## config.mk

```make
export PLATFORM = asap7
export DESIGN_NAME = sram_burst_initiator
export DESIGN_NICKNAME = d
export VERILOG_FILES = /design/src/rtl/sram_burst_initiator.sv
export SDC_FILE = /design/constraint.sdc
export NUM_CORES = 1
export LEC_CHECK = 0
export BUFFER_PORTS_ARGS = -buffer_cell BUFx2_ASAP7_75t_R
export CAP_MARGIN = 20
export CORE_MARGIN = 1
export CORE_UTILIZATION = 51
export CORNER = WC
export DETAILED_ROUTE_END_ITERATION = 8
export PLACE_DENSITY = 0.75
export SETUP_SLACK_MARGIN = 10.0
export SLEW_MARGIN = 40
export SYNTH_ARGS = -nofsm -noshare
export SYNTH_HDL_FRONTEND = slang
export SYNTH_SLANG_ARGS = --single-unit
```

## constraint.sdc

```tcl
# times in ps, capacitances in fF
create_clock -name i_clk -period 500 [get_ports i_clk]
set_input_delay 75 -clock i_clk [delete_from_list [all_inputs] [get_ports i_clk]]
set_output_delay 75 -clock i_clk [all_outputs]
set_load 5 [all_outputs]
```

## src/rtl/sram_burst_initiator.sv

```systemverilog
// Purpose: turns {addr, len, dir} burst commands into one-word-per-cycle SRAM host-side accesses.
// Latency: writes issue in the same cycle as write data; read data returns RD_LAT cycles after o_rden and falls straight through an empty FIFO.
// Backpressure: write stream stalls the burst; read issue is throttled so outstanding reads + buffered words never exceed RD_LAT+2.
// Ports: command (i_cmd_valid/o_cmd_ready, addr, len, write), write stream (valid/ready, data, mask),
//        read stream (valid/ready, data), SRAM host side (o_data, o_address, o_wren, o_wmask, o_rden, i_data_out),
//        status (o_busy, o_done). Single clock i_clk, synchronous active-high reset i_rst.
module sram_burst_initiator #(
    parameter int IF_W     = 32,
    parameter int IF_ADR_W = 32,
    parameter int LEN_W    = 16,
    parameter int RD_LAT   = 2
) (
    input  logic                i_clk,
    input  logic                i_rst,
    input  logic                i_cmd_valid,
    output logic                o_cmd_ready,
    input  logic [IF_ADR_W-1:0] i_cmd_addr,
    input  logic [LEN_W-1:0]    i_cmd_len,
    input  logic                i_cmd_write,
    input  logic                i_wdata_valid,
    output logic                o_wdata_ready,
    input  logic [IF_W-1:0]     i_wdata,
    input  logic [IF_W-1:0]     i_wdata_mask,
    output logic                o_rdata_valid,
    input  logic                i_rdata_ready,
    output logic [IF_W-1:0]     o_rdata,
    output logic [IF_W-1:0]     o_data,
    output logic [IF_ADR_W-1:0] o_address,
    output logic                o_wren,
    output logic [IF_W-1:0]     o_wmask,
    output logic                o_rden,
    input  logic [IF_W-1:0]     i_data_out,
    output logic                o_busy,
    output logic                o_done
);
    localparam int FIFO_DEPTH = RD_LAT + 2;
    localparam int CNT_W      = $clog2(FIFO_DEPTH + 1);
    localparam int PTR_W      = $clog2(FIFO_DEPTH);
    localparam logic [IF_ADR_W-1:0] ADDR_STEP   = IF_ADR_W'(IF_W / 8);
    localparam logic [CNT_W:0]      DEPTH_LIMIT = (CNT_W + 1)'(FIFO_DEPTH);
    localparam logic [PTR_W-1:0]    PTR_LAST    = PTR_W'(FIFO_DEPTH - 1);

    typedef enum logic [2:0] {S_IDLE, S_WRITE, S_READ, S_DRAIN, S_DONE} state_t;

    state_t              state;
    logic [IF_ADR_W-1:0] cur_addr;
    logic [IF_ADR_W-1:0] last_addr;
    logic [LEN_W-1:0]    words_left;
    logic [IF_W-1:0]     last_data;
    logic [IF_W-1:0]     last_wmask;
    logic [RD_LAT-1:0]   rd_pipe;
    logic [CNT_W-1:0]    outstanding;
    logic [CNT_W-1:0]    fifo_count;
    logic [PTR_W-1:0]    wr_ptr;
    logic [PTR_W-1:0]    rd_ptr;
    logic [IF_W-1:0]     fifo_mem [FIFO_DEPTH];

    logic           wr_fire;
    logic           rd_issue;
    logic           capture;
    logic           fifo_empty;
    logic           fifo_push;
    logic           fifo_pop;
    logic           rd_accept;
    logic [CNT_W:0] in_flight;

    // Every issued read is either still in the latency pipe or sitting in the FIFO.
    assign in_flight  = {1'b0, outstanding} + {1'b0, fifo_count};
    assign wr_fire    = (state == S_WRITE) && i_wdata_valid;
    assign rd_issue   = (state == S_READ) && (in_flight < DEPTH_LIMIT);
    assign capture    = rd_pipe[RD_LAT-1];
    assign fifo_empty = (fifo_count == '0);

    // Fall-through: a word arriving into an empty FIFO is presented the same cycle,
    // and only stored if the consumer does not take it right away.
    assign o_rdata_valid = !fifo_empty || capture;
    assign o_rdata       = fifo_empty ? i_data_out : fifo_mem[rd_ptr];
    assign rd_accept     = o_rdata_valid && i_rdata_ready;
    assign fifo_push     = capture && !(fifo_empty && i_rdata_ready);
    assign fifo_pop      = !fifo_empty && i_rdata_ready;

    assign o_cmd_ready   = (state == S_IDLE) && !i_rst;
    assign o_wdata_ready = (state == S_WRITE);
    assign o_busy        = (state != S_IDLE);
    assign o_done        = (state == S_DONE);
    assign o_wren        = wr_fire;
    assign o_rden        = rd_issue;

    // SRAM address/data/mask hold their last issued values between accesses.
    assign o_address = (wr_fire || rd_issue) ? cur_addr : last_addr;
    assign o_data    = wr_fire ? i_wdata : last_data;
    assign o_wmask   = wr_fire ? i_wdata_mask : last_wmask;

    always_ff @(posedge i_clk) begin
        if (i_rst) begin
            state      <= S_IDLE;
            cur_addr   <= '0;
            words_left <= '0;
            last_addr  <= '0;
            last_data  <= '0;
            last_wmask <= '0;
        end else begin
            if (wr_fire || rd_issue) begin
                cur_addr   <= cur_addr + ADDR_STEP;
                words_left <= words_left - LEN_W'(1);
                last_addr  <= cur_addr;
            end
            if (wr_fire) begin
                last_data  <= i_wdata;
                last_wmask <= i_wdata_mask;
            end
            unique case (state)
                S_IDLE: begin
                    if (i_cmd_valid) begin
                        cur_addr   <= i_cmd_addr;
                        words_left <= i_cmd_len;
                        if (i_cmd_len == '0)  state <= S_DONE;
                        else if (i_cmd_write) state <= S_WRITE;
                        else                  state <= S_READ;
                    end
                end
                S_WRITE: if (wr_fire && words_left == LEN_W'(1)) state <= S_DONE;
                S_READ:  if (rd_issue && words_left == LEN_W'(1)) state <= S_DRAIN;
                // Last word leaves when exactly one word remains in flight and it is taken.
                S_DRAIN: if (rd_accept && in_flight == (CNT_W + 1)'(1)) state <= S_DONE;
                S_DONE:  state <= S_IDLE;
                default: state <= S_IDLE;
            endcase
        end
    end

    always_ff @(posedge i_clk) begin
        if (i_rst) begin
            rd_pipe     <= '0;
            outstanding <= '0;
            fifo_count  <= '0;
            wr_ptr      <= '0;
            rd_ptr      <= '0;
        end else begin
            rd_pipe[0] <= rd_issue;
            for (int i = 1; i < RD_LAT; i++) begin
                rd_pipe[i] <= rd_pipe[i-1];
            end
            outstanding <= outstanding + CNT_W'(rd_issue) - CNT_W'(capture);
            fifo_count  <= fifo_count + CNT_W'(fifo_push) - CNT_W'(fifo_pop);
            if (fifo_push) wr_ptr <= (wr_ptr == PTR_LAST) ? '0 : wr_ptr + PTR_W'(1);
            if (fifo_pop)  rd_ptr <= (rd_ptr == PTR_LAST) ? '0 : rd_ptr + PTR_W'(1);
        end
    end

    always_ff @(posedge i_clk) begin
        if (fifo_push) fifo_mem[wr_ptr] <= i_data_out;
    end
endmodule

```

==> results of run 1 <==
[sequential cells by signal (all words and copies together) (netlist names), 3 cells and up, named ones only]
signal / count
cur_addr: 32
outstanding: 3
fifo_mem: 128
last_wmask: 32
last_data: 32
last_addr: 32
words_left: 16
fifo_count: 3
state: 3
[worst paths after layout]
check | cells after the start | start | endpoint | slack (ps)
max | 9 | state[0]$_SDFFE_PP0P_ | o_wmask[25] | -121
min | 4 | i_wdata[5] | last_data[5]$_SDFF_PP0_ | 16
max reg2reg | 9 | outstanding[1]$_SDFF_PP0_ | cur_addr[15]$_SDFF_PP0_ | 9
min reg2reg | 1 | rd_pipe[0]$_SDFF_PP0_ | rd_pipe[1]$_SDFF_PP0_ | 72
[layout by cell type (no fill, tap or decap), drive strengths merged, types with 4 or more instances in the layout]
| cell | synthesis | routed |
|---|---|---|
| BUF | 122 | 739 |
| AOI21 | 36 | 36 |
| AND2 | 137 | 137 |
| OA211 | 70 | 70 |
| AO32 | 28 | 28 |
| INV | 101 | 103 |
| OA21 | 98 | 98 |
| AO21 | 204 | 204 |
| AOI22 | 4 | 4 |
| NAND2 | 88 | 88 |
| AND4 | 13 | 13 |
| OR4 | 21 | 21 |
| AND3 | 33 | 33 |
| XNOR2 | 8 | 8 |
| NOR2 | 229 | 229 |
| DFFHQN | 289 | 289 |
| OR3 | 52 | 52 |
| OAI21 | 7 | 7 |
| AO221 | 4 | 4 |
[layout make-up]
type / instances / share of cell area
well taps: 144 / 0.0153
clock inverters: 2 / 0.000531
clock buffers: 64 / 0.0349
repair buffers: 675 / 0.240
multi-input cells: 1056 / 0.386
flip-flops and latches: 289 / 0.307
inverters: 101 / 0.0163
[cell families (layout without fill, tap and decap cells)]
| group | after synthesis | after routing | share of synthesized area |
|---|---|---|---|
| compound gates | 458 | 458 | 0.235 |
| xor+xnor | 11 | 11 | 0.00901 |
| fa+ha+maj | 2 | 2 | 0.00205 |
| buf+inv | 223 | 842 | 0.0684 |
| flops | 289 | 289 | 0.423 |
| simple gates | 585 | 585 | 0.262 |
[metrics by stage]
| stage | area [sq um] | hold WS [ps] | setup TNS, ps |
|---|---|---|---|
| 6_report | 274 | 16.4 | -13330 |
| 5_1_grt | 274 | 4.25 | -16363 |
| 4_1_cts | 262 | 1.02 | -12804 |
| 3_5_place_dp | 223 | 72.1 | 0 |
| 3_3_place_gp | 223 | 71.9 | 0 |
| 2_1_floorplan | 199 | 71.7 | -7.14 |
[power by group]
| group | internal, uW | total [uW] | switching, uW |
|---|---|---|---|
| combinational | 975 | 1840 | 863 |
| sequential | 770 | 861 | 90.2 |
| clock | 280 | 477 | 197 |
| total | 2030 | 3180 | 1150 |
[worst reg2reg max path, stage delays in order, from the launching register on]
cell      delay, ps
DFFHQNx1         86
OA22x2           48
OA211x2          56
BUFx2            37
BUFx6f           28
AO221x1          51
BUFx10           48
OA21x2           42
OA211x2          50
NOR2x1           16
[metal layers]
layer | routed length [microns] | track usage | vias to the layer above
M3 | 2550 | 0.237 | 1150
M2 | 1760 | 0.252 | 8752
M5 | 231 | 0.0389 | 0
M6 | 0 | 0 | 0
M1 | - | - | 6463
M4 | 585 | 0.0429 | 238
M7 | 0 | 0 | -
[timing repair]
item,4_1_cts,5_1_grt
gates cloned,22,10
gates resized for setup,344,169
hold endpoints to repair,229,1
hold buffers,171,1
endpoints found under the setup margin,133,171
pin swaps,27,27
setup buffers,43,65
==> impl_metrics.tcl, run 1 <==
set metrics [dict create \
    outcome "finished, violations left" \
    violations "setup timing" \
    grt_use_total 0.117 \
    drt-total-wl_microns 5130 \
    post-place-ws_ps 16.6 \
    skew_ps 13.4 \
    slowest_delay_ps 84 \
    yosysMostFrequentCell "DFFHQNx1" \
    start_kind "flip-flop" \
    drtPass1Iterations 4 \
    regArea_sq_um 84.3 \
    avgViaCountPerCell 7.12 \
    ir_drop_mv 4.49 \
    cap_violations 0 \
    rows 72 \
    worstSkewPairLatency_ps 147 \
    die-area_sq_um 473 \
    clock.fmax_mhz 1610 \
    place_hpwl_microns 2910 \
    leakagePower_uw 4.06 \
    criticalPathCategory "flip-flop to primary output" \
    ys_seq_area_frac 0.423 \
    io_buffers 284 \
    hold_viol 0 \
    clk_root_buffer_cell "BUFx4" \
    areaGrowthSynthToFinish_pct 37.9 \
    synth_top_area_share 0.423 \
    start_util 0.519 \
    core_area_sq_um 383 \
    path_max_fanout 8 \
    rsz0062_at_grt "yes" \
    yosys.area.top_type "DFFHQNx1" \
    wire_per_inst_microns 2.20 \
    ys_top_cells_by_count "DFFHQNx1, NOR2x1, AO21x1" \
    finalSetupViolations 130 \
    hold_path_class "input port to flip-flop" \
    fin_crit_ps 621 \
    syn_area_sq_um 199 \
    synth_nets 1720 \
    cp-end-kind "primary output" \
    cts_tree "done" \
    syn_inst 1568 \
    synth.ff_latch_count 289 \
    cpMaxStageDelayCell "DFFHQNx1" \
    finalPower_uw 3180 \
    globalRouteOverflowTotal 0 \
    fillers 1616 \
    fin_nets 2313 \
    syn_area_per_cell_sq_um 0.127 \
    power_density_nw_per_um2 11600 \
    crit_top_cell "BUFx12f" \
    path_buf_inv 6 \
    num_antenna_cells 0 \
    critPathTopFamily "buffers and inverters" \
    multi_input_area_sq_um 106 \
    ant_nets 0 \
    numCtsBuffers 38 \
    cts_buffer_depth 3 \
    instances_no_fill 2331 \
    grt_max_degree 65 \
    slew_violations 0 \
    utilization 0.716 \
    timing.slew.headroom 0.457 \
    drive_gt1_frac 0.521 \
    drt_first_iter_violations 363 \
    path_cells "INVx1 -> AND4x2 -> BUFx6f -> BUFx12f -> BUFx12f -> BUFx12f -> NOR2x2 -> AO21x1 -> BUFx3" \
    grt_pass1_wl_microns 7360 \
    ios 285 \
    critPathArrivalTime_ps 546 \
    fin_ws_ps -121 \
    drc 0 \
    ys.flop_type "DFFHQNx1" \
    vias 16603 \
    yosysWarnings 1 \
    critPathRequiredTime_ps 425 \
    synth.area.top_cells "DFFHQNx1, NOR2x1, AO21x1" \
    cts.reportedPaths.clkPinSlew_ps 24 \
    die_w_microns 21.8 \
    max_slew.worst_pin.slew_ps 174 \
    cts.htree.levels 2 \
    synth.distinct_cells 38 \
    clock_sinks 289 \
    placed_cells 1963 \
    async_reset_ff_frac 0 \
    period_share 1.24 \
    first_global_vias 15005 \
    gp_congestion 0.562 \
    die_h_microns 21.8 \
]
Note: power is estimated with default switching activity, not from simulation.
==> inputs of run 2 (changes only) <==
--- a/config.mk
+++ b/config.mk
@@ -8,10 +8,10 @@
 export BUFFER_PORTS_ARGS = -buffer_cell BUFx2_ASAP7_75t_R
 export CAP_MARGIN = 20
 export CORE_MARGIN = 1
-export CORE_UTILIZATION = 51
+export CORE_UTILIZATION = 55
 export CORNER = WC
 export DETAILED_ROUTE_END_ITERATION = 8
-export PLACE_DENSITY = 0.75
+export PLACE_DENSITY = 0.77
 export SETUP_SLACK_MARGIN = 10.0
 export SLEW_MARGIN = 40
 export SYNTH_ARGS = -nofsm -noshare
==> constraint.sdc (replaced) <==
# times in ps, capacitances in fF
create_clock -name i_clk -period 615 [get_ports i_clk]
set_input_delay 92.25 -clock i_clk [delete_from_list [all_inputs] [get_ports i_clk]]
set_output_delay 92.25 -clock i_clk [all_outputs]
set_load 5 [all_outputs]
==> run 2 against run 1 <==
  * The flow still finishes with violations (setup timing)
  * Cell count is 8.7% lower
  * First-iteration DRC count shrank 2.2%
  * Global-route usage is 0.25 points higher
  * Die area fell by 6.6%
  * Critical endpoint is now o_rdata[11]
  * Largest cell class unchanged
  * Highest routed layer unchanged
==> impl_metrics.tcl, run 2 (synthesis results as in run 1) <==
set metrics [dict create \
    outcome "finished, violations left" \
    violations "setup timing" \
    r2r_end "words_left[8]$_SDFF_PP0_" \
    holdWs_ps 10.8 \
    die_w_microns 21.0 \
    gp_congestion 0.558 \
    cp-end-kind "primary output" \
    timing.slew.headroom 0.441 \
    min_from "i_cmd_addr[2]" \
    die-area_sq_um 442 \
    ir_drop_mv 3.77 \
    power_frac_clock 0.152 \
    grt_max_degree 65 \
    rows 70 \
    cts_tree "done" \
    slew_violations 0 \
    intPower_uw 1590 \
    drt_first_iter_violations 355 \
    avgViaCountPerCell 7.33 \
    p_comb_frac 0.565 \
    utilization 0.722 \
    hold_viol 0 \
    finalSetupViolations 55 \
    post-place-ws_ps 68.4 \
    grt_pass1_wl_microns 6930 \
    power_density_nw_per_um2 9690 \
    cts.reportedPaths.clkPinSlew_ps 23 \
    start_kind "flip-flop" \
    first_global_vias 14097 \
    drt-total-wl_microns 4790 \
    place_hpwl_microns 2740 \
    seq_power_share 0.283 \
    fin_crit_ps 630 \
    drive_gt1_frac 0.472 \
    ant_nets 0 \
    clk_root_buffer_cell "BUFx4" \
    drtPass1Iterations 4 \
    rsz0062_at_grt "yes" \
    grt.busiest_layer "M2" \
    critPathRequiredTime_ps 523 \
    start_util 0.556 \
    clock_sinks 289 \
    clock.fmax_mhz 1590 \
    fin_nets 2115 \
    grt_use_total 0.119 \
    areaGrowthSynthToFinish_pct 29.9 \
    reg2reg_slack_ps 31 \
    m3_usage 0.233 \
    largest_reg_flops 128 \
    grt_use_m2 0.267 \
    skew_ps 13.8 \
    leakagePower_uw 3.78 \
    ff2ff_path_depth 8 \
    core_area_sq_um 358 \
    wire_per_inst_microns 2.25 \
    layout.cells.most_common "DFFHQNx1" \
    io_buffers 284 \
    cts_buffer_depth 3 \
    switchingPower_uw 915 \
    crit_path_end "o_rdata[11]" \
    regMostFlops "fifo_mem" \
    path_cells "BUFx4 -> BUFx12f -> OA211x2 -> OR3x1 -> OA21x2 -> BUFx6f" \
    hold_path_class "input port to flip-flop" \
    cap_violations 0 \
    die_h_microns 21.0 \
    numCtsBuffers 37 \
    max_slew.worst_pin.slew_ps 179 \
    ios 285 \
    final_cell_mix "DFFHQNx1, BUFx2, AO21x1, NOR2x1, AND2x2" \
    vias 15596 \
    num_antenna_cells 0 \
    rr_startpoint "fifo_count[2]$_SDFF_PP0_" \
    slowest_delay_ps 125 \
    path_max_fanout 7 \
    swShare 0.365 \
    cts.htree.levels 2 \
    fin_ws_ps -15.0 \
    drc 0 \
    criticalPathCategory "flip-flop to primary output" \
    worstSkewPairLatency_ps 143 \
    globalRouteOverflowTotal 0 \
    period_share 1.02 \
    critPathArrivalTime_ps 538 \
    cpMaxStageDelayCell "DFFHQNx3" \
    use_m4 0.0487 \
]
run 2: changes by cell type in the layout (fill, tap and decap cells not counted), moves of 2 or more:
| cell | delta |
|---|---|
| BUFx12f | -9 |
| AND2x4 | +5 |
| BUFx2 | -177 |
| BUFx5 | +3 |
| BUFx3 | -3 |
| BUFx16f | +7 |
| AND2x2 | -5 |
| BUFx6f | -20 |
| BUFx8 | -2 |
run 2: what timing repair did:
| item | 4_1_cts | 5_1_grt |
|---|---|---|
| endpoints found under the hold margin | 136 | 2 |
| hold buffers | 40 | 2 |
| setup buffers | 14 | 52 |
| setup endpoints to repair | 130 | 129 |
| gates cloned | 17 | 26 |
| pin swaps | 25 | 19 |
| resized for setup | 176 | 270 |
run 2: critical path, delay by kind of cell, from the launching register on:
kind,cells,cell delay [ps]
DFF,1,125
AOI/OAI and AO/OA,2,79
buffers and inverters,3,140
and+or+nand+nor,1,50
run 2: worst min path at each step:
stage,end,cells past startpoint
final,cur_addr[2]$_SDFF_PP0_,4
after global routing,last_data[10]$_SDFF_PP0_,3
after CTS,cur_addr[27]$_SDFF_PP0_,4
after detailed placement,rd_pipe[1]$_SDFF_PP0_,1
after global placement,rd_pipe[1]$_SDFF_PP0_,1
after floorplan,rd_pipe[1]$_SDFF_PP0_,1
run 2: layer usage:
layer  wire [microns]  vias up  part of all wire
M5                215        0             0.045
M2               1660     8218              0.35
M6                  0        0                 0
M7                  0        -                 0
M4                601      221              0.13
M1                  -     6069                 -
M3               2310     1088              0.48
run 2: power by group through the flow:
| stage | clock network, uW | registers, uW | logic [uW] |
|---|---|---|---|
| 6_report | 381 | 710 | 1420 |
| 5_1_grt | 399 | 716 | 1470 |
| 4_1_cts | 384 | 702 | 1250 |
| 3_5_place_dp | 0 | 718 | 1100 |
| 3_3_place_gp | 0 | 717 | 1090 |
| 2_1_floorplan | 0 | 709 | 905 |
run 2: area by class of cell:
type	count	area, sq um
inverter	101	4.48
fill	1694	99.6
sequential	289	84.3
clock buffer	61	9.29
tap	140	4.08
timing repair buffer	477	49.9
multi-input combinational	1057	106
clock inverter	4	0.321
run 2: stage by stage:
step | cells | power, uW | cell area [sq um] | setup TNS, ps
final | 2129 | 2510 | 259 | -302
after CTS | 2045 | 2330 | 240 | -159
after floorplan | 1568 | 1610 | 199 | 0
after global placement | 1909 | 1810 | 218 | 0
after global routing | 2129 | 2580 | 259 | -2579
after detailed placement | 1909 | 1820 | 218 | 0
==> inputs of run 3 (changes only) <==
--- a/config.mk
+++ b/config.mk
@@ -11,6 +11,7 @@
 export CORE_UTILIZATION = 55
 export CORNER = WC
 export DETAILED_ROUTE_END_ITERATION = 8
+export MAX_ROUTING_LAYER = M5
 export PLACE_DENSITY = 0.77
 export SETUP_SLACK_MARGIN = 10.0
 export SLEW_MARGIN = 40
==> run 3 against run 2 <==
  * The run still ends with setup timing unresolved
  * Critical path depth rose by 2
  * Global-route usage grew 3.4 points
  * Routed wire length decreased by 3.2%
  * Clock power shrank 4%
  * Maximum frequency rose by 1.2%
  * Critical path type unchanged
  * Highest routed layer unchanged
==> impl_metrics.tcl, run 3 (synthesis results as in run 1) <==
set metrics [dict create \
    grt_use_total 0.154 \
    critPathArrivalTime_ps 531 \
    max_slew.worst_pin.slew_ps 179 \
    largest_reg_flops 128 \
    num_antenna_cells 0 \
    violations "setup timing" \
    multi_input_area_sq_um 103 \
    power_density_nw_per_um2 9750 \
    place_hpwl_microns 2760 \
    skew_ps 9.19 \
    globalRouteOverflowTotal 0 \
    grt_max_degree 65 \
    fin_ws_ps -7.81 \
    cts_buffer_depth 3 \
    start_util 0.556 \
    vias 15243 \
    drtPass1Iterations 4 \
    critPathRequiredTime_ps 523 \
    fin_crit_ps 623 \
    avgViaCountPerCell 7.29 \
    fin_nets 2079 \
    regMostFlops "fifo_mem" \
    final_cell_mix "DFFHQNx1, BUFx2, NOR2x1, AO21x1, AND2x2" \
    die_h_microns 21.0 \
    finalSetupViolations 23 \
    outcome "finished, violations left" \
    cap_violations 0 \
    route.m4.wl_microns 565 \
    start_kind "flip-flop" \
    gp_congestion 0.590 \
    instances_no_fill 2092 \
    drc 0 \
    path_max_fanout 7 \
    numCtsBuffers 37 \
    period_share 1.01 \
    hold_viol 0 \
    grt_pass1_wl_microns 6840 \
    core_area_sq_um 358 \
    drive_gt1_frac 0.438 \
    regArea_sq_um 84.3 \
    ir_drop_mv 3.52 \
    cts.reportedPaths.clkPinSlew_ps 23 \
    areaGrowthSynthToFinish_pct 26.4 \
    clock.fmax_mhz 1610 \
    drt-total-wl_microns 4640 \
    utilization 0.702 \
    worstSkewPairLatency_ps 137 \
    die-area_sq_um 442 \
    io_buffers 284 \
    wl_m3_microns 2230 \
    slew_violations 0 \
    placed_cells 1911 \
    drt_first_iter_violations 374 \
    fillers 1718 \
    reg2reg_slack_ps 43 \
    hold_path_class "input port to flip-flop" \
    wire_per_inst_microns 2.22 \
    cp-end-kind "primary output" \
    wl_m2_microns 1640 \
    cts_tree "done" \
    leakagePower_uw 3.59 \
    ios 285 \
    ant_nets 0 \
    criticalPathCategory "flip-flop to primary output" \
    rows 70 \
    clock_sinks 289 \
    timing.slew.headroom 0.440 \
    layout.cells.most_common "DFFHQNx1" \
    cts.htree.levels 2 \
    first_global_vias 14109 \
    clk_root_buffer_cell "BUFx4" \
    die_w_microns 21.0 \
    rsz0062_at_grt "yes" \
]
[run 3: changes by cell type in the layout (fill, tap and decap cells not counted), sizes merged]
cell  previous run  this run
BUF            538       503
AO21           205       206
INV            105       102
[run 3: area by class of cell]
cell class,count,area share
sequential,289,0.335
timing repair buffer,440,0.184
clock buffer,63,0.0361
inverter,101,0.0179
multi-input combinational,1058,0.410
tap,140,0.0162
clock inverter,1,0.000290
[run 3: stage by stage]
stage	power [uW]	TNS, ps	hold WS [ps]	setup slack (ps)	instance area, sq um
floorplan	1610	0	71.7	79.7	199
global placement	1810	0	72.2	84.9	218
detailed placement	1820	0	73.1	78.7	218
CTS	2310	-17.6	5.82	-2.26	238
global route	2520	-2102	1.45	-26.8	251
finish	2450	-57.3	9.35	-7.81	251
[run 3: repair_timing]
| action | in CTS | in global routing |
|---|---|---|
| hold buffers | 39 | 0 |
| cloned | 8 | 24 |
| setup buffers | 20 | 21 |
| gates resized for setup | 143 | 227 |
| hold endpoints to repair | 135 | 0 |
| setup endpoints to repair | 128 | 129 |
| pin swaps | 5 | 36 |
[run 3: worst paths after layout]
| check | from | to | cells past startpoint |
|---|---|---|---|
| setup / recovery | flip-flop | o_rdata[1] | 8 |
| hold / removal | i_cmd_addr[25] | cur_addr[25]$_SDFF_PP0_ | 4 |
| setup reg to reg | outstanding[1]$_SDFF_PP0_ | words_left[15]$_SDFF_PP0_ | 9 |
| hold reg to reg | rd_pipe[0]$_SDFF_PP0_ | rd_pipe[1]$_SDFF_PP0_ | 1 |
[run 3: worst max-delay path, stage by stage (launching register included)]
cell	delay [ps]
DFFHQNx3	115
BUFx6f	40
BUFx12f	26
BUFx12f	27
NAND2x1	13
OA211x2	54
OR3x1	52
OA21x2	32
BUFx6f	31
[run 3: power breakdown]
group / internal [uW] / leakage, uW / switching, uW / total (uW)
logic: 715 / 2.57 / 660 / 1380
clock network: 212 / 0.165 / 153 / 366
registers: 626 / 0.848 / 81.2 / 709
[run 3: per-layer routing]
layer	GRT usage	up-vias	share of wire
M1	-	5998	-
M2	0.260	8021	0.35
M3	0.239	1006	0.48
M4	0.0429	218	0.12
M5	0.0345	0	0.044
M6	-	0	0
M7	-	-	0
